`src/rtl/mem_ctrl_pkg.sv`:
```
// -----------------------------------------------------------------------------
// mem_ctrl_pkg
// Shared definitions for the memory controller slice:
//   - memory visit codes driven on mem_vis_signal (IDLE/WRITE/READ_DATA/READ_INST)
//   - data_size codes (BYTE/HALF/WORD; code 3 is treated as WORD)
//   - controller state encoding IDLE/ACCESS/TAIL/DONE
//   - helpers: size code -> byte count, alignment test used when
//     MEM_CTRL_MISALIGN_CHECK_EN is defined
// -----------------------------------------------------------------------------
`timescale 1ns/1ps
package mem_ctrl_pkg;

   localparam logic [1:0] VIS_IDLE      = 2'b00;
   localparam logic [1:0] VIS_WRITE     = 2'b01;
   localparam logic [1:0] VIS_READ_DATA = 2'b10;
   localparam logic [1:0] VIS_READ_INST = 2'b11;

   localparam logic [1:0] SZ_BYTE = 2'b00;
   localparam logic [1:0] SZ_HALF = 2'b01;
   localparam logic [1:0] SZ_WORD = 2'b10;

   typedef enum logic [1:0] {
      ST_IDLE   = 2'b00,
      ST_ACCESS = 2'b01,
      ST_TAIL   = 2'b10,
      ST_DONE   = 2'b11
   } state_t;

   // Number of memory bytes touched by a request of the given size code.
   function automatic logic [2:0] size_to_n(input logic [1:0] sz);
      case (sz)
         SZ_BYTE: size_to_n = 3'd1;
         SZ_HALF: size_to_n = 3'd2;
         default: size_to_n = 3'd4;
      endcase
   endfunction

   // Halfwords need an even address, words a 4-byte aligned one.
   function automatic logic misaligned(input logic [2:0] n, input logic [1:0] a);
      misaligned = ((n == 3'd2) && a[0]) || ((n == 3'd4) && (a != 2'b00));
   endfunction

endpackage

```
`src/rtl/mem_ctrl_if.sv`:
```
// -----------------------------------------------------------------------------
// mem_ctrl_if
// Bundles the requester side (icache fetch port, dcache data port) and the
// byte-wide main-memory port of mem_ctrl.
//   slave  : view used by mem_ctrl (takes requests + mem_data, drives the rest)
//   master : view used by the environment (caches + memory model)
// Optional macro MEM_CTRL_MISALIGN_CHECK_EN adds data_err.
// -----------------------------------------------------------------------------
`timescale 1ns/1ps
interface mem_ctrl_if #(
   parameter int ADDR_WIDTH = 20,
   parameter int LEN        = 32,
   parameter int BYTE_SIZE  = 8
) ();
   logic                  inst_req;
   logic [ADDR_WIDTH-1:0] inst_addr;
   logic                  inst_done;
   logic [LEN-1:0]        inst_data;
   logic                  data_req;
   logic                  data_we;
   logic [1:0]            data_size;
   logic [ADDR_WIDTH-1:0] data_addr;
   logic [LEN-1:0]        data_wdata;
   logic                  data_done;
   logic [LEN-1:0]        data_rdata;
   logic                  busy;
   logic [1:0]            mem_vis_signal;
   logic [ADDR_WIDTH-1:0] mem_vis_addr;
   logic [BYTE_SIZE-1:0]  writen_data;
   logic [BYTE_SIZE-1:0]  mem_data;
`ifdef MEM_CTRL_MISALIGN_CHECK_EN
   logic                  data_err;
`endif

   modport slave (
      input  inst_req, inst_addr, data_req, data_we, data_size, data_addr,
             data_wdata, mem_data,
`ifdef MEM_CTRL_MISALIGN_CHECK_EN
      output data_err,
`endif
      output inst_done, inst_data, data_done, data_rdata, busy,
             mem_vis_signal, mem_vis_addr, writen_data
   );

   modport master (
      output inst_req, inst_addr, data_req, data_we, data_size, data_addr,
             data_wdata, mem_data,
`ifdef MEM_CTRL_MISALIGN_CHECK_EN
      input  data_err,
`endif
      input  inst_done, inst_data, data_done, data_rdata, busy,
             mem_vis_signal, mem_vis_addr, writen_data
   );
endinterface

```
`src/rtl/mem_ctrl_packer.sv`:
```
// -----------------------------------------------------------------------------
// mem_byte_packer
// Byte counter plus slicing/assembly for mem_ctrl.
//   clk, rst     : clock, synchronous active-high reset
//   i_load       : request accepted; latch i_wdata, clear counter and result
//   i_wdata      : write word presented at accept
//   i_adv        : advance the byte counter (one per ACCESS cycle)
//   i_cap        : store i_mem_data into result byte (o_cnt-1)
//   i_mem_data   : read byte from memory
//   o_cnt        : current byte counter
//   o_next_byte  : write byte for the following ACCESS cycle (index o_cnt+1)
//   o_merged     : result with i_mem_data inserted at byte (o_cnt-1)
// -----------------------------------------------------------------------------
`timescale 1ns/1ps
module mem_byte_packer #(
   parameter int LEN       = 32,
   parameter int BYTE_SIZE = 8
) (
   input  logic                 clk,
   input  logic                 rst,
   input  logic                 i_load,
   input  logic [LEN-1:0]       i_wdata,
   input  logic                 i_adv,
   input  logic                 i_cap,
   input  logic [BYTE_SIZE-1:0] i_mem_data,
   output logic [2:0]           o_cnt,
   output logic [BYTE_SIZE-1:0] o_next_byte,
   output logic [LEN-1:0]       o_merged
);
   logic [2:0]     r_cnt;
   logic [LEN-1:0] r_wdata;
   logic [LEN-1:0] r_result;
   logic [1:0]     w_cap_idx;
   logic [1:0]     w_next_idx;
   logic [LEN-1:0] w_merged;

   // Memory returns a byte one cycle after its address, so the byte landing
   // now belongs to the previous counter value.
   assign w_cap_idx  = 2'(r_cnt - 3'd1);
   assign w_next_idx = 2'(r_cnt + 3'd1);

   always_comb begin
      w_merged = r_result;
      w_merged[w_cap_idx*BYTE_SIZE +: BYTE_SIZE] = i_mem_data;
   end

   always_ff @(posedge clk) begin
      if (rst) begin
         r_cnt    <= 3'd0;
         r_wdata  <= '0;
         r_result <= '0;
      end else if (i_load) begin
         r_cnt    <= 3'd0;
         r_wdata  <= i_wdata;
         r_result <= '0;
      end else begin
         if (i_adv) r_cnt <= r_cnt + 3'd1;
         if (i_cap) r_result <= w_merged;
      end
   end

   assign o_cnt       = r_cnt;
   assign o_next_byte = r_wdata[w_next_idx*BYTE_SIZE +: BYTE_SIZE];
   assign o_merged    = w_merged;
endmodule

```
`src/rtl/mem_ctrl.sv`:
```
// -----------------------------------------------------------------------------
// mem_ctrl
// Arbitrates the byte-wide main memory between instruction fetch and data
// requests (data has fixed priority) and serialises each word/halfword/byte
// request into little-endian byte accesses. All outputs are registered.
//   clk  : clock
//   rst  : synchronous active-high reset (aborts any transfer, no done pulse)
//   bus  : mem_ctrl_if.slave -- requester ports, done/data returns, busy and
//          the memory port (mem_vis_signal, mem_vis_addr, writen_data, mem_data)
// Optional macro MEM_CTRL_MISALIGN_CHECK_EN: misaligned requests skip memory
// and complete in one cycle; data requests additionally pulse data_err.
// -----------------------------------------------------------------------------
`timescale 1ns/1ps
module mem_ctrl
   import mem_ctrl_pkg::*;
#(
   parameter int ADDR_WIDTH = 20,
   parameter int LEN        = 32,
   parameter int BYTE_SIZE  = 8
) (
   input logic        clk,
   input logic        rst,
   mem_ctrl_if.slave  bus
);
   state_t                r_state, w_next;
   logic                  r_grant_data, r_we;
   logic [2:0]            r_n;
   logic [1:0]            r_vis, w_vis;
   logic [ADDR_WIDTH-1:0] r_addr, w_addr;
   logic [BYTE_SIZE-1:0]  r_wbyte, w_wbyte;
   logic                  r_inst_done, w_inst_done, r_data_done, w_data_done;
   logic [LEN-1:0]        r_inst_data, w_inst_data, r_data_rdata, w_data_rdata;
   logic                  r_busy;
   logic                  w_accept, w_adv, w_cap, w_last;
   logic                  w_sel_data, w_sel_we;
   logic [2:0]            w_sel_n;
   logic [ADDR_WIDTH-1:0] w_sel_addr;
   logic [2:0]            w_cnt;
   logic [BYTE_SIZE-1:0]  w_next_byte;
   logic [LEN-1:0]        w_merged;
`ifdef MEM_CTRL_MISALIGN_CHECK_EN
   logic                  r_err, w_err, w_sel_mis;
`endif

   mem_byte_packer #(.LEN(LEN), .BYTE_SIZE(BYTE_SIZE)) u_packer (
      .clk         (clk),
      .rst         (rst),
      .i_load      (w_accept),
      .i_wdata     (bus.data_wdata),
      .i_adv       (w_adv),
      .i_cap       (w_cap),
      .i_mem_data  (bus.mem_data),
      .o_cnt       (w_cnt),
      .o_next_byte (w_next_byte),
      .o_merged    (w_merged)
   );

   // Request selection: data wins, instruction fetches are always word reads.
   assign w_sel_data = bus.data_req;
   assign w_sel_we   = bus.data_req & bus.data_we;
   assign w_sel_n    = bus.data_req ? size_to_n(bus.data_size) : 3'd4;
   assign w_sel_addr = bus.data_req ? bus.data_addr : bus.inst_addr;
   assign w_last     = (w_cnt == (r_n - 3'd1));
`ifdef MEM_CTRL_MISALIGN_CHECK_EN
   assign w_sel_mis  = misaligned(w_sel_n, w_sel_addr[1:0]);
`endif

   always_ff @(posedge clk) begin
      if (rst) r_state <= ST_IDLE;
      else     r_state <= w_next;
   end

   // Next-state and next-output logic; outputs are registered below so each
   // value computed here appears on the bus in the following cycle.
   always_comb begin
      w_next       = r_state;
      w_vis        = VIS_IDLE;
      w_addr       = r_addr;
      w_wbyte      = r_wbyte;
      w_inst_done  = 1'b0;
      w_data_done  = 1'b0;
      w_inst_data  = r_inst_data;
      w_data_rdata = r_data_rdata;
      w_accept     = 1'b0;
      w_adv        = 1'b0;
      w_cap        = 1'b0;
`ifdef MEM_CTRL_MISALIGN_CHECK_EN
      w_err        = 1'b0;
`endif
      case (r_state)
         ST_IDLE: begin
            if (bus.data_req || bus.inst_req) begin
               w_accept = 1'b1;
`ifdef MEM_CTRL_MISALIGN_CHECK_EN
               if (w_sel_mis) begin
                  w_next      = ST_DONE;
                  w_data_done = w_sel_data;
                  w_inst_done = ~w_sel_data;
                  w_err       = w_sel_data;
               end else begin
`endif
                  w_next  = ST_ACCESS;
                  w_addr  = w_sel_addr;
                  w_wbyte = bus.data_wdata[BYTE_SIZE-1:0];
                  w_vis   = w_sel_we ? VIS_WRITE :
                            (w_sel_data ? VIS_READ_DATA : VIS_READ_INST);
`ifdef MEM_CTRL_MISALIGN_CHECK_EN
               end
`endif
            end
         end
         ST_ACCESS: begin
            w_adv = 1'b1;
            w_cap = ~r_we && (w_cnt != 3'd0);
            if (w_last) begin
               // Writes finish here; reads wait one cycle for the last byte.
               w_next = r_we ? ST_DONE : ST_TAIL;
               if (r_we) begin
                  w_data_done = r_grant_data;
                  w_inst_done = ~r_grant_data;
               end
            end else begin
               w_vis   = r_vis;
               w_addr  = r_addr + 1'b1;
               w_wbyte = w_next_byte;
            end
         end
         ST_TAIL: begin
            w_cap  = 1'b1;
            w_next = ST_DONE;
            if (r_grant_data) begin
               w_data_done  = 1'b1;
               w_data_rdata = w_merged;
            end else begin
               w_inst_done  = 1'b1;
               w_inst_data  = w_merged;
            end
         end
         ST_DONE: w_next = ST_IDLE;
         default: w_next = ST_IDLE;
      endcase
   end

   always_ff @(posedge clk) begin
      if (rst) begin
         r_grant_data <= 1'b0;
         r_we         <= 1'b0;
         r_n          <= 3'd0;
         r_vis        <= VIS_IDLE;
         r_addr       <= '0;
         r_wbyte      <= '0;
         r_inst_done  <= 1'b0;
         r_data_done  <= 1'b0;
         r_inst_data  <= '0;
         r_data_rdata <= '0;
         r_busy       <= 1'b0;
`ifdef MEM_CTRL_MISALIGN_CHECK_EN
         r_err        <= 1'b0;
`endif
      end else begin
         if (w_accept) begin
            r_grant_data <= w_sel_data;
            r_we         <= w_sel_we;
            r_n          <= w_sel_n;
         end
         r_vis        <= w_vis;
         r_addr       <= w_addr;
         r_wbyte      <= w_wbyte;
         r_inst_done  <= w_inst_done;
         r_data_done  <= w_data_done;
         r_inst_data  <= w_inst_data;
         r_data_rdata <= w_data_rdata;
         r_busy       <= (w_next != ST_IDLE);
`ifdef MEM_CTRL_MISALIGN_CHECK_EN
         r_err        <= w_err;
`endif
      end
   end

   assign bus.mem_vis_signal = r_vis;
   assign bus.mem_vis_addr   = r_addr;
   assign bus.writen_data    = r_wbyte;
   assign bus.inst_done      = r_inst_done;
   assign bus.inst_data      = r_inst_data;
   assign bus.data_done      = r_data_done;
   assign bus.data_rdata     = r_data_rdata;
   assign bus.busy           = r_busy;
`ifdef MEM_CTRL_MISALIGN_CHECK_EN
   assign bus.data_err       = r_err;
`endif
endmodule

```
`src/flat_wrapper.sv`:
```
// flat-port wrapper written by rule: the top's interface ports become plain ports
module mem_ctrl_flat import mem_ctrl_pkg::*;
#(
   parameter int ADDR_WIDTH = 20,
   parameter int LEN        = 32,
   parameter int BYTE_SIZE  = 8
)
  (clk, rst, bus_inst_req, bus_inst_addr, bus_data_req, bus_data_we, bus_data_size, bus_data_addr, bus_data_wdata, bus_mem_data, bus_inst_done, bus_inst_data, bus_data_done, bus_data_rdata, bus_busy, bus_mem_vis_signal, bus_mem_vis_addr, bus_writen_data);
  mem_ctrl_if #(.ADDR_WIDTH(ADDR_WIDTH), .LEN(LEN), .BYTE_SIZE(BYTE_SIZE)) bus_i ();
  input logic clk;
  input logic rst;
  input wire logic [$bits(bus_i.inst_req)-1:0] bus_inst_req;
  input wire logic [$bits(bus_i.inst_addr)-1:0] bus_inst_addr;
  input wire logic [$bits(bus_i.data_req)-1:0] bus_data_req;
  input wire logic [$bits(bus_i.data_we)-1:0] bus_data_we;
  input wire logic [$bits(bus_i.data_size)-1:0] bus_data_size;
  input wire logic [$bits(bus_i.data_addr)-1:0] bus_data_addr;
  input wire logic [$bits(bus_i.data_wdata)-1:0] bus_data_wdata;
  input wire logic [$bits(bus_i.mem_data)-1:0] bus_mem_data;
  output wire logic [$bits(bus_i.inst_done)-1:0] bus_inst_done;
  output wire logic [$bits(bus_i.inst_data)-1:0] bus_inst_data;
  output wire logic [$bits(bus_i.data_done)-1:0] bus_data_done;
  output wire logic [$bits(bus_i.data_rdata)-1:0] bus_data_rdata;
  output wire logic [$bits(bus_i.busy)-1:0] bus_busy;
  output wire logic [$bits(bus_i.mem_vis_signal)-1:0] bus_mem_vis_signal;
  output wire logic [$bits(bus_i.mem_vis_addr)-1:0] bus_mem_vis_addr;
  output wire logic [$bits(bus_i.writen_data)-1:0] bus_writen_data;
  assign bus_i.inst_req = bus_inst_req;
  assign bus_i.inst_addr = bus_inst_addr;
  assign bus_i.data_req = bus_data_req;
  assign bus_i.data_we = bus_data_we;
  assign bus_i.data_size = bus_data_size;
  assign bus_i.data_addr = bus_data_addr;
  assign bus_i.data_wdata = bus_data_wdata;
  assign bus_i.mem_data = bus_mem_data;
  assign bus_inst_done = bus_i.inst_done;
  assign bus_inst_data = bus_i.inst_data;
  assign bus_data_done = bus_i.data_done;
  assign bus_data_rdata = bus_i.data_rdata;
  assign bus_busy = bus_i.busy;
  assign bus_mem_vis_signal = bus_i.mem_vis_signal;
  assign bus_mem_vis_addr = bus_i.mem_vis_addr;
  assign bus_writen_data = bus_i.writen_data;
  mem_ctrl #(.ADDR_WIDTH(ADDR_WIDTH), .LEN(LEN), .BYTE_SIZE(BYTE_SIZE)) u_core (.clk(clk), .rst(rst), .bus(bus_i));
endmodule
```
`config.mk`:
```
export PLATFORM = asap7
export DESIGN_NAME = mem_ctrl_flat
export DESIGN_NICKNAME = d
export VERILOG_FILES = /design/src/rtl/mem_ctrl_pkg.sv /design/src/rtl/mem_ctrl_if.sv /design/src/rtl/mem_ctrl_packer.sv /design/src/rtl/mem_ctrl.sv /design/src/flat_wrapper.sv
export SDC_FILE = /design/constraint.sdc
export NUM_CORES = 1
export LEC_CHECK = 0
export ABC_CLOCK_PERIOD_IN_PS = 585
export BUFFER_PORTS_ARGS = -buffer_cell BUFx2_ASAP7_75t_R
export CAP_MARGIN = 20
export CORE_MARGIN = 1
export CORE_UTILIZATION = 41
export CORNER = WC
export DETAILED_ROUTE_END_ITERATION = 8
export GPL_TIMING_DRIVEN = 1
export RECOVER_POWER = 25
export SYNTH_ARGS = -nofsm -noshare
export SYNTH_HDL_FRONTEND = slang
export SYNTH_SLANG_ARGS = --single-unit
```
`constraint.sdc`:
```
# times in ps, capacitances in fF
create_clock -name clk -period 585 [get_ports clk]
set_input_delay 58.5 -clock clk [delete_from_list [all_inputs] [get_ports clk]]
set_output_delay 58.5 -clock clk [all_outputs]
set_load 1 [all_outputs]
```
`asap7_excerpts/config.mk`:
```
# From asap7/config.mk (excerpt)
# The design's config.mk overrides what is set with ?=.
export DONT_USE_CELLS          = *x1p*_ASAP7* *xp*_ASAP7*
export DONT_USE_CELLS          += SDF* ICG*
export MIN_ROUTING_LAYER       ?= M2
export MIN_CLK_ROUTING_LAYER   ?= M4
export MAX_ROUTING_LAYER       ?= M7
```
`asap7_excerpts/tech.lef`:
```
# From asap7/lef/asap7_tech_1x_201209.lef (excerpt)
LAYER M2
  TYPE ROUTING ;
  DIRECTION HORIZONTAL ;
  WIDTH 0.018 ;
  PITCH 0.045 0.036 ;
END M2
LAYER M3
  TYPE ROUTING ;
  DIRECTION VERTICAL ;
  PITCH 0.036 ;
  WIDTH 0.018 ;
END M3
LAYER M4
  TYPE ROUTING ;
  DIRECTION HORIZONTAL ;
  PITCH 0.048 ;
  WIDTH 0.024 ;
END M4
LAYER M5
  TYPE ROUTING ;
  DIRECTION VERTICAL ;
  PITCH 0.048 ;
  WIDTH 0.024 ;
END M5
LAYER M6
  TYPE ROUTING ;
  DIRECTION HORIZONTAL ;
  PITCH 0.064 ;
  WIDTH 0.032 ;
END M6
LAYER M7
  TYPE ROUTING ;
  DIRECTION VERTICAL ;
  PITCH 0.064 ;
  WIDTH 0.032 ;
  TYPE ROUTING ;
  DIRECTION VERTICAL ;
END M7
# From asap7/lef/asap7sc7p5t_28_R_1x_220121a.lef (excerpt)
SITE asap7sc7p5t
  CLASS CORE ;
  SIZE 0.054 BY 0.270 ;
END asap7sc7p5t
```
`asap7_excerpts/setRC.tcl`:
```
# From asap7/setRC.tcl (excerpt)
# Resistance in kohm and capacitance in fF, per um of wire. Final timing uses extracted values instead.
set_layer_rc -layer M2 -resistance 4.62311E-02 -capacitance 1.84542E-01
set_layer_rc -layer M3 -resistance 3.63251E-02 -capacitance 1.53955E-01
set_layer_rc -layer M4 -resistance 2.03083E-02 -capacitance 1.89434E-01
set_layer_rc -layer M5 -resistance 1.93005E-02 -capacitance 1.71593E-01
set_layer_rc -layer M6 -resistance 1.18619E-02 -capacitance 1.76146E-01
set_layer_rc -layer M7 -resistance 1.25311E-02 -capacitance 1.47030E-01
set_wire_rc -signal -resistance 3.23151E-02 -capacitance 1.73323E-01
set_wire_rc -clock -resistance 5.13971E-02 -capacitance 1.44549E-01
```
`asap7_excerpts/cells.lib`:
```
/* Excerpt of the cell library that the flow read, with its values unchanged. Cells: for some kinds
   of gate, the type with the most total area after synthesis (run 1). Some cells of the worst setup
   path after synthesis (run 1) are included. Some of that path's arcs have their delay table, in
   full. The other tables are samples, cut to their first index points. Units and nominal
   conditions, the same in each file, are given once. Everything else is left out. */
/* asap7/lib/NLDM/asap7sc7p5t_INVBUF_RVT_SS_nldm_220122.lib.gz */
library (asap7sc7p5t_INVBUF_RVT_SS_nldm_211120) {
  delay_model : table_lookup;
  capacitive_load_unit (1,ff);
  leakage_power_unit : "1pW";
  time_unit : "1ps";
  voltage_unit : "1V";
  nom_temperature : 100;
  nom_voltage : 0.63;
  operating_conditions (PVT_0P63V_100C) {
    process : 1;
    temperature : 100;
    voltage : 0.63;
  }
  lu_table_template (delay_template_7x7_x1) {
    variable_1 : input_net_transition;
    variable_2 : total_output_net_capacitance;
  }
  cell (BUFx2_ASAP7_75t_R) {
    area : 0.0729;
    leakage_power () {
      value : 1885.9;
    }
    pin (Y) {
      direction : output;
      function : "A";
    }
    pin (A) {
      direction : input;
      capacitance : 0.5065;
    }
  }
  cell (BUFx6f_ASAP7_75t_R) {
    area : 0.1458;
    pin (Y) {
      direction : output;
      function : "A";
      timing () {
        related_pin : "A";
        timing_sense : positive_unate;
        timing_type : combinational;
        cell_rise (delay_template_7x7_x1) {
          index_1 ("5, 10, 20, 40, 80, 160, 320");
          index_2 ("2.88, 5.76, 11.52, 23.04, 46.08, 92.16, 184.32");
          values ( \
            "20.5335, 24.3213, 31.0418, 43.7513, 68.6791, 118.332, 217.476", \
            "22.4354, 26.2877, 32.9521, 45.683, 70.6435, 120.283, 219.439", \
            "26.0903, 29.8465, 36.5101, 49.2132, 74.2049, 123.891, 223.056", \
            "32.6793, 36.4116, 43.1712, 55.8653, 80.8319, 130.511, 229.672", \
            "41.9632, 45.89, 52.7456, 65.4894, 90.5078, 140.126, 239.295", \
            "55.0518, 59.2984, 66.3618, 79.146, 104.113, 153.693, 252.871", \
            "72.2747, 77.3622, 84.9622, 97.9026, 122.668, 172.183, 271.924" \
          );
        }
      }
    }
    pin (A) {
      direction : input;
      capacitance : 1.11924;
    }
  }
}
/* asap7/lib/NLDM/asap7sc7p5t_OA_RVT_SS_nldm_211120.lib.gz */
library (asap7sc7p5t_OA_RVT_SS_nldm_211120) {
  power_lut_template (power_template_7x7_x1) {
    variable_1 : input_transition_time;
    variable_2 : total_output_net_capacitance;
  }
  cell (OA211x2_ASAP7_75t_R) {
    area : 0.11664;
    leakage_power () {
      value : 2244.72;
    }
    pin (Y) {
      direction : output;
      function : "(A1 * B * C) + (A2 * B * C)";
      internal_power () {
        related_pin : "C";
        when : "(!A1 * A2 * B)";
        rise_power (power_template_7x7_x1) {
          index_1 ("5, 10, 20");
          index_2 ("1.44, 2.88, 5.76");
          values ( \
            "0.144204, 0.147983, 0.153356", \
            "0.143526, 0.147316, 0.152739", \
            "0.142332, 0.146423, 0.15177" \
          );
        }
      }
    }
    pin (A1) {
      direction : input;
      capacitance : 0.452518;
    }
    pin (A2) {
      direction : input;
      capacitance : 0.481403;
    }
    pin (B) {
      direction : input;
      capacitance : 0.364942;
    }
    pin (C) {
      direction : input;
      capacitance : 0.375156;
    }
  }
}
/* asap7/lib/NLDM/asap7sc7p5t_SEQ_RVT_SS_nldm_220123.lib */
library (asap7sc7p5t_SEQ_RVT_SS_nldm_220123) {
  power_lut_template (passive_power_template_7x1) {
    variable_1 : input_transition_time;
  }
  cell (DFFHQNx1_ASAP7_75t_R) {
    area : 0.2916;
    leakage_power () {
      value : 3148.24;
    }
    pin (QN) {
      direction : output;
      function : "IQN";
    }
    pin (CLK) {
      direction : input;
      capacitance : 0.446638;
      internal_power () {
        when : "(!D * !QN)";
        fall_power (passive_power_template_7x1) {
          index_1 ("5, 10");
          values ( \
            "0.451302, 0.449199" \
          );
        }
      }
    }
    pin (D) {
      direction : input;
      capacitance : 0.524726;
    }
    ff (IQN,IQNN) {
      clocked_on : "CLK";
      next_state : "!D";
    }
  }
}
/* asap7/lib/NLDM/asap7sc7p5t_SIMPLE_RVT_SS_nldm_211120.lib.gz */
library (asap7sc7p5t_SIMPLE_RVT_SS_nldm_211120) {
  lu_table_template (delay_template_7x7_x1) {
    variable_1 : input_net_transition;
    variable_2 : total_output_net_capacitance;
  }
  cell (OR5x2_ASAP7_75t_R) {
    area : 0.13122;
    pin (Y) {
      direction : output;
      function : "(A) + (B) + (C) + (D) + (E)";
      timing () {
        related_pin : "B";
        timing_sense : positive_unate;
        timing_type : combinational;
        cell_fall (delay_template_7x7_x1) {
          index_1 ("5, 10, 20, 40, 80, 160, 320");
          index_2 ("1.44, 2.88, 5.76, 11.52, 23.04, 46.08, 92.16");
          values ( \
            "79.2694, 87.4056, 100.03, 119.861, 152.656, 211.306, 323.907", \
            "80.3056, 88.455, 101.067, 120.825, 153.669, 212.366, 324.94", \
            "82.1316, 90.2628, 102.862, 122.645, 155.476, 214.193, 326.752", \
            "85.7827, 93.9344, 106.521, 126.313, 159.189, 217.865, 330.426", \
            "93.9946, 102.104, 114.688, 134.545, 167.311, 226.048, 338.636", \
            "107.708, 115.985, 128.951, 149.166, 182.168, 241.034, 353.49", \
            "129.401, 138.146, 151.346, 171.737, 205.497, 265.282, 378.36" \
          );
        }
      }
    }
    pin (A) {
      direction : input;
      capacitance : 0.482378;
    }
    pin (B) {
      direction : input;
      capacitance : 0.432073;
    }
    pin (C) {
      direction : input;
      capacitance : 0.430421;
    }
    pin (D) {
      direction : input;
      capacitance : 0.432765;
    }
    pin (E) {
      direction : input;
      capacitance : 0.470521;
    }
  }
}
```
Use of the excerpt's cells after synthesis (run 1)
- cells by type (cell type ; count ; area of all instances (µm²)):
    DFFHQNx1 ; 171 ; 49.864
    OA211x2 ; 170 ; 19.829
    BUFx2 ; 215 ; 15.674
    BUFx6f ; 3 ; 0.437
    OR5x2 ; 1 ; 0.131
    types not in the excerpt (28) ; 575 ; 46.466
    total ; 1135 ; 132.401

Worst setup path after synthesis (run 1), arc by arc
Ideal clock, no wire load.
- kind: reg2reg
- launch clock arrival: 0.0 ps
- arcs (cell type ; timing arc ; transitions ; input slew (ps) ; load capacitance (fF) ; cell delay (ps) ; output arrival (ps)):
    DFFHQNx1 ; CLK->QN ; rise->fall ; 0.0 ; 2.96 ; 89.1 ; 89.1
    OR5x2 ; B->Y ; fall->fall ; 55.7 ; 2.66 ; 95.9 ; 185.0
    OR4x2 ; C->Y ; fall->fall ; 40.0 ; 4.43 ; 89.4 ; 274.3
    OR4x1 ; D->Y ; fall->fall ; 44.1 ; 3.08 ; 81.0 ; 355.4
    OA21x2 ; A2->Y ; fall->fall ; 46.1 ; 1.17 ; 47.0 ; 402.4
    OAI21x1 ; B->Y ; fall->rise ; 17.0 ; 0.36 ; 10.8 ; 413.2
    OA211x2 ; B->Y ; rise->rise ; 28.8 ; 1.12 ; 43.7 ; 456.9
    BUFx6f ; A->Y ; rise->rise ; 20.4 ; 0.52 ; 23.1 ; 480.1
- data arrival time: 480.1 ps
- data required time: 558.2 ps
- slack: 78.1 ps

==> results of run 1 <==
cell usage after synthesis (10+ instances only):
| cell type | number | share of area [%] |
|---|---|---|
| NAND2x1 | 152 | 10 |
| DFFHQNx1 | 171 | 38 |
| AND2x2 | 25 | 1.7 |
| AO21x1 | 58 | 3.8 |
| OAI21x1 | 11 | 0.97 |
| OR2x2 | 23 | 1.5 |
| INVx1 | 156 | 5.2 |
| OA21x2 | 31 | 2.4 |
| NOR2x1 | 33 | 2.2 |
| AO32x1 | 10 | 0.88 |
| OR3x1 | 21 | 1.4 |
| OA211x2 | 170 | 15 |
| AND3x1 | 21 | 1.4 |
| BUFx2 | 215 | 12 |
registers in the layout (all words and copies together), names as in the netlist, 2 cells and up:
name                       cells
u_core.bus.data_rdata         32
u_core.bus.inst_data          32
u_core.bus.mem_vis_addr       20
u_core.bus.mem_vis_signal      2
u_core.bus.writen_data         8
u_core.r_n                     3
u_core.r_state                 2
u_core.u_packer.o_cnt          3
u_core.u_packer.r_result      32
u_core.u_packer.r_wdata       32
routing by layer:
metal | global-route usage (%) | vias up | share of wire (%)
M1 | - | 3725 | -
M2 | 19.53 | 4980 | 42
M3 | 16.65 | 465 | 48
M4 | 2.432 | 104 | 7.3
M5 | 2.165 | 0 | 3.0
M6 | 0 | 0 | 0
M7 | 0 | - | 0
area by class of cell:
| type | count | area (µm²) |
|---|---|---|
| fill | 1672 | 174.2 |
| multi-input combinational | 589 | 59.52 |
| sequential | 171 | 49.88 |
| timing repair buffer | 259 | 19.35 |
| inverter | 156 | 6.853 |
| clock buffer | 25 | 5.307 |
| tap | 132 | 3.849 |
| clock inverter | 6 | 0.5103 |
how the worst max path moves through the flow:
stage | endpoint | slack [ps]
2_1_floorplan | u_core.bus.mem_vis_addr[19] | 78
3_3_place_gp | u_core.bus.mem_vis_addr[19] | 88
3_5_place_dp | u_core.u_packer.r_result[27] | 80
4_1_cts | u_core.u_packer.r_result[30] | 75
5_1_grt | u_core.u_packer.r_result[27] | 48
6_report | u_core.u_packer.r_result[26] | 71
critical path: stages, from the launching register on:
cell and delay (ps):
DFFHQNx1 104, INVx1 45, AND2x2 67, OA211x2 77
NOR2x2 66, BUFx2 72, NAND2x1 17, OA211x2 53
power by group:
| group | switching (µW) | internal (µW) |
|---|---|---|
| Clock | 105 | 153 |
| Sequential | 19.0 | 321 |
| Combinational | 108 | 111 |
| Total | 232 | 585 |
cells by family after synthesis:
family / count (synthesis)
compound gates: 298
buf+inv: 375
simple gates: 286
xor+xnor: 5
flops: 171
what timing repair did:
action | 4_1_cts | 5_1_grt
hold buffers | 39 | 13
hold endpoints to repair | 39 | 13
setup buffers | 0 | 0
endpoints found under the setup margin | 0 | 0
metrics by stage:
step,total power (µW),util [%],instance area [µm²]
after floorplan,539.7,-,132.4
final,818.9,45.47,145.3
after CTS,822.8,45.17,144.3
after detailed placement,565.3,42.46,135.7
after global placement,564.7,42.46,135.7
after global routing,844.8,45.47,145.3
==> results.cfg, run 1 <==
[outcome]
status = finished, final reports clean

[floorplan]
start_util_pct = 41.44
rows = 66
die_h_um = 19.97
die-area_um2 = 398.8
coreArea_um2 = 319.5
ios = 184
die_w_um = 19.97

[setup_path]
crit_type = reg2reg
r2r_slack_ps = 71
cp_max_fo = 18
cp-end-kind = flop
cp.required_ps = 702
arrival_ps = 631
ff2ff_path_depth = 7
reg2reg_to = u_core.u_packer.r_result[26]
crit_path_start = u_core.r_state[0]
worstReg2RegStart = u_core.r_state[0]
startpoint_type = flop

[routing]
drt_iter0_drc = 201
wl_m2_mm = 1.163
m4_length_um = 203
detail_route.first_pass.iterations = 6
drc = 0
wire_per_inst_um = 2.088
dr_wl_m3_mm = 1.342
drtAntennaViolNets = 0
vias = 9274
avgViaCountPerCell = 6.931
wirelength_mm = 2.794

[power_and_ir_drop]
leakage_uw = 1.916
vdd_drop_max_v = 0.001787
p_per_area_nw_per_um2 = 5637

[worst_hold_path]
hold_path_class = in2reg
hold_depth = 3
hp-start = bus_data_wdata[29]
hold_end = u_core.u_packer.r_wdata[29]

[run]
drv_cap = 0

[yosys]
yosysSeqAreaShare_pct = 37.66
async_flop_share_pct = 0
synthFlopType = DFFHQNx1
synthAdderAreaFrac_pct = 0
synth_nets = 1222
syn_area_um2 = 132.4
synth_comb_area_leader = compound AO/OA/AOI/OAI gates
yosys.area_share.simple_pct = 19.19
synth_xor_xnor_area_share_pct = 0.6057
ys_seq_elements = 171
yosys_warnings = 1
synth_compound_area_share_pct = 25.15
postSynthAreaPerCell_um2 = 0.1167
synth_cell_types = 33
synth_cells = 1135

[clock_network]
root_buffer = BUFx4
cts_tree = built
cts_buffer_depth = 2
post_cts_resized = 0
cts_buffers = 17
cts_htree_levels = 4
clkTransAtPathRegs_ps = 28
clk_latency_ps = 126
cts_sinks = 171

[sta]
fmax_mhz = 1944
tns_ps = 0
fin_crit_ps = 514.5
setup_violations = 0
max_slew.worst_pin.slew_ps = 241.6
worst_clock_skew_ps = 9.325
post-route-period-util_pct = 87.94
holdWs_ps = 9.666
relSlewSlack_pct = 24.49
hold_viol_final = 0
slew_viol_final = 0
rsz0062_at_grt = no
fin_ws_ps = 70.53

[grt]
first_global_vias = 8626
grt_overflow = 0
grt_usage_pct = 8.383
grt_max_degree = 56
grt_pass1_wl_mm = 4.373

[finish]
synthToLayoutAreaGrowth_pct = 9.713
stdcell_count = 1338
drive_gt1_share_pct = 45.69
nets = 1281
diodes = 0
layout_commonest_cell = BUFx2
layout_common_cells = 252 x BUFx2, 170 x OA211x2, 170 x DFFHQNx1

[placed_design]
io_buffers = 183
dp_slack_ps = 79.77
hpwl_mm = 1.961
place_congestion = 0.5440
place_inst = 1255
No activity file was read; power rests on OpenSTA's default activity.
==> run 2, diff against run 1 <==
==> constraint.sdc (replaced) <==
# times in ps, capacitances in fF
create_clock -name clk -period 585 [get_ports clk]
set_input_delay 117 -clock clk [delete_from_list [all_inputs] [get_ports clk]]
set_output_delay 117 -clock clk [all_outputs]
set_load 1 [all_outputs]
==> results.cfg, run 2 (synthesis results as in run 1) <==
[outcome]
status = finished, final reports clean

[floorplan]
coreArea_um2 = 319.5
start_util_pct = 41.44
ios = 184
die_h_um = 19.97
die_w_um = 19.97
rows = 66
die-area_um2 = 398.8

[clock_network]
cts_buffers = 17
post_cts_resized = 0
holdBufCountCts = 0
cts_buffer_depth = 2
cts_tree = built
root_buffer = BUFx4
clk_latency_ps = 125
cts_htree_levels = 4
clkTransAtPathRegs_ps = 25
cts_setup_buffers = 0
cts_sinks = 171

[placed_design]
io_buffers = 183
dp_slack_ps = 75.14
dpl-instance-area_um2 = 136.0
hpwl_mm = 1.977
place_congestion = 0.5389

[grt]
use_m4_pct = 2.693
use_m3_pct = 16.31
grt_pass1_wl_mm = 4.328
first_global_vias = 8464
grt_usage_pct = 8.336
grt_use_m2_pct = 19.24
grt_max_degree = 58
grt_overflow = 0
busiest_layer = M2

[setup_path]
cp.required_ps = 687
cp-end-kind = flop
crit_type = reg2reg
cp_max_fo = 35
arrival_ps = 614
startpoint_type = flop

[routing]
drc = 0
drtAntennaViolNets = 0
avgViaCountPerCell = 6.984
vias = 9023
wirelength_mm = 2.759
wire_per_inst_um = 2.135
drt_iter0_drc = 235
detail_route.first_pass.iterations = 4

[sta]
fmax_mhz = 1956
setup_violations = 0
holdWs_ps = 30.92
worst_clock_skew_ps = 8.516
max_slew.worst_pin.slew_ps = 237.2
relSlewSlack_pct = 25.86
post-route-period-util_pct = 87.40
hold_viol_final = 0
tns_ps = 0
slew_viol_final = 0
fin_crit_ps = 511.3
rsz0062_at_grt = no
fin_ws_ps = 73.73

[finish]
regArea_um2 = 49.88
postLayoutCellArea_um2 = 142.7
layout_commonest_cell = BUFx2
diodes = 0
nets = 1234
synthToLayoutAreaGrowth_pct = 7.742
drive_gt1_share_pct = 43.53
n_fill_cell = 1696
layout_common_cells = 203 x BUFx2, 170 x OA211x2, 170 x DFFHQNx1
multi_input_area_um2 = 59.52

[power_and_ir_drop]
vdd_drop_max_v = 0.002300
p_per_area_nw_per_um2 = 5707
power_frac_comb_pct = 26.4
leakage_uw = 1.877
power_uw = 814.1
p_int_uw = 573.0
seq_power_share_pct = 41.7
swShare_pct = 29.39
switchingPower_uw = 239.3
clkPwrFrac_pct = 31.8

[run]
drv_cap = 0

[worst_hold_path]
hold_path_class = in2reg
==> run 2: cell types whose count changed in the layout (fill, tap and decap cells not counted) <==
cell	change
CKINVDCx5p33	+3
INVx6	+1
BUFx6f	-1
CKINVDCx6p67	+1
BUFx10	-2
BUFx3	+1
BUFx2	-49
==> run 2: power by group through the flow <==
stage / registers [µW] / clock network [µW] / logic, µW
6_report: 340 / 259 / 215
5_1_grt: 341 / 270 / 228
4_1_cts: 340 / 262 / 217
3_5_place_dp: 350 / 0 / 216
3_3_place_gp: 350 / 0 / 215
2_1_floorplan: 347 / 0 / 193
==> run 2: final timing paths <==
path                            startpoint                         to  slack [ps]  cells past startpoint
hold reg to reg        u_core.r_grant_data       u_core.bus.data_done          91                      1
hold / removal            bus_data_size[0]              u_core.r_n[1]          31                      2
setup reg to reg  u_core.u_packer.o_cnt[1]  u_core.bus.data_rdata[14]          74                      7
setup / recovery  u_core.u_packer.o_cnt[1]  u_core.bus.data_rdata[14]          74                      7
==> run 2: cell type report <==
type                            instances  area share (%)
Clock buffer                           21           3.332
Clock inverter                         11           1.359
Inverter                              156           4.804
Multi-Input combinational cell        589           41.72
Sequential cell                       171           34.97
Tap cell                              132           2.698
Timing Repair Buffer                  212           11.12
==> run 2: critical path, cell delays in order (launching register included) <==
cell and delay, ps:
DFFHQNx2 94, BUFx5 74, INVx1 35, NAND2x1 113
NOR2x1 45, AO21x1 53, NAND2x1 24, OA211x2 45
==> run 2: metrics by stage <==
stage | cells | utilization [%]
global placement | 1260 | 42.56
CTS | 1292 | 44.65
floorplan | 1135 | -
finish | 1292 | 44.65
detailed placement | 1260 | 42.56
global route | 1292 | 44.65
==> run 2: layer usage <==
layer	wire [µm]	part of all wire, %
M7	0	0
M3	1305	47
M2	1140	41
M4	218	7.9
M6	0	0
M5	95	3.4
==> run 3, diff against run 2 <==
Settings changed: BUFFER_PORTS_ARGS -buffer_cell BUFx2_ASAP7_75t_R to not set, DONT_BUFFER_PORTS set to 1.
==> results.cfg, run 3 (synthesis results as in run 1) <==
[sta]
tns_ps = 0
setup_violations = 0
slew_viol_final = 0
fin_crit_ps = 552.6
worst_clock_skew_ps = 10.67
fin_ws_ps = 32.40
fmax_mhz = 1810
rsz0062_at_grt = no
max_slew.worst_pin.slew_ps = 261.8
post-route-period-util_pct = 94.46
hold_viol_final = 0
relSlewSlack_pct = 18.19

[setup_path]
startpoint_type = flop
r2r_slack_ps = 32
cp_slowest_cell = NAND2x1
endpoint = u_core.bus.inst_data[15]
ff2ff_path_depth = 7
cp.required_ps = 689
cp_slowest_stage_delay_ps = 116
path_buf_inv = 2
crit_family = simple AND/OR/NAND/NOR gates
worstReg2RegStart = u_core.u_packer.o_cnt[1]
crit_type = reg2reg
cp_max_fo = 35
cp.depth = 7
cp-end-kind = flop
path_cells = BUFx3, INVx1, NAND2x1, NOR2x1, AO21x1, NAND2x1, OA211x2
path_common_cell = NAND2x1
arrival_ps = 656
reg2reg_to = u_core.bus.inst_data[15]
crit_path_start = u_core.u_packer.o_cnt[1]

[floorplan]
ios = 184
rows = 66
die_w_um = 19.97
die_h_um = 19.97
die-area_um2 = 398.8
coreArea_um2 = 319.5
start_util_pct = 41.44

[grt]
grt_overflow = 0
grt_pass1_wl_mm = 4.070
grt_usage_pct = 8.103
first_global_vias = 7612
grt_max_degree = 60

[routing]
detail_route.first_pass.iterations = 4
wirelength_mm = 2.703
drtAntennaViolNets = 0
wire_per_inst_um = 2.388
wl_m2_mm = 1.068
m4_length_um = 262
dr_wl_m3_mm = 1.250
drc = 0
avgViaCountPerCell = 7.402
drt_iter0_drc = 206
vias = 8379

[power_and_ir_drop]
p_per_area_nw_per_um2 = 5864
vdd_drop_max_v = 0.001762
leakage_uw = 1.613
power_uw = 768.0

[worst_hold_path]
hold_depth = 1
hold_path_class = in2reg

[finish]
nets = 1074
drive_gt1_share_pct = 34.50
diodes = 0
n_fill_cell = 1566
layout_common_cells = 170 x OA211x2, 170 x DFFHQNx1, 155 x INVx1
synthToLayoutAreaGrowth_pct = -1.090

[clock_network]
root_buffer = BUFx4
cts_buffer_depth = 2
cts_tree = built
cts_buffers = 17
cts_sinks = 171
clkTransAtPathRegs_ps = 28
cts_htree_levels = 4
clk_latency_ps = 132

[placed_design]
dp_slack_ps = 45.09
hpwl_mm = 1.872
io_buffers = 0
place_congestion = 0.5288

[outcome]
status = finished, final reports clean

[run]
drv_cap = 0
run 3: cell count changes in the layout (fill, tap and decap cells not counted), moves of 3 or more:
cell,change
CKINVDCx6p67,+3
INVx5,+3
BUFx2,-164
INVx3,-3
CKINVDCx5p33,-3
BUFx24,-3
run 3: worst min path at each step:
stage / start / endpoint
finish: bus_data_wdata[28] / u_core.u_packer.r_wdata[28]
global route: bus_data_wdata[14] / u_core.u_packer.r_wdata[14]
CTS: bus_data_wdata[25] / u_core.u_packer.r_wdata[25]
detailed placement: u_core.r_n[2] / u_core.r_n[2]
global placement: u_core.r_n[2] / u_core.r_n[2]
floorplan: u_core.r_grant_data / u_core.bus.data_done
run 3: final cells by class:
cell class                 instances  area [µm²]  share of cell area [%]
sequential                       171       49.88                   38.09
timing repair buffer              52       4.272                   3.262
inverter                         156       6.853                   5.233
multi-input combinational        589       59.52                   45.45
tap                              132       3.849                   2.939
clock buffer                      17       3.368                   2.572
clock inverter                    15       3.222                   2.460
run 3: through the flow:
step | cell area (µm²) | utilization, % | hold WS [ps] | instances
after global routing | 131.0 | 40.99 | 0.01189 | 1132
after detailed placement | 122.4 | 38.31 | 90.91 | 1073
after floorplan | 132.4 | - | 86.94 | 1135
after CTS | 129.1 | 40.42 | 4.548 | 1107
after global placement | 122.4 | 38.31 | 90.07 | 1073
final | 131.0 | 40.99 | 11.24 | 1132
run 3: repair_timing:
item / in CTS / in global routing
hold buffers: 2 / 25
setup buffers: 0 / 0
endpoints found under the hold margin: 15 / 25
resized for setup: 0 / 0
run 3: routing by layer:
metal / global-route usage [%] / vias to the layer above / part of all wire (%)
M7: 0 / - / 0
M6: 0 / 0 / 0
M5: 3.061 / 0 / 4.5
M4: 4.391 / 125 / 9.7
M3: 15.36 / 457 / 46
M2: 17.03 / 4485 / 40
M1: - / 3312 / -
run 3: where the power goes:
part           internal, µW  switching, µW  leakage, µW
registers               320           18.6        0.453
clock network           111            125        0.103
logic                  92.4           99.1         1.06
total                   524            242         1.61
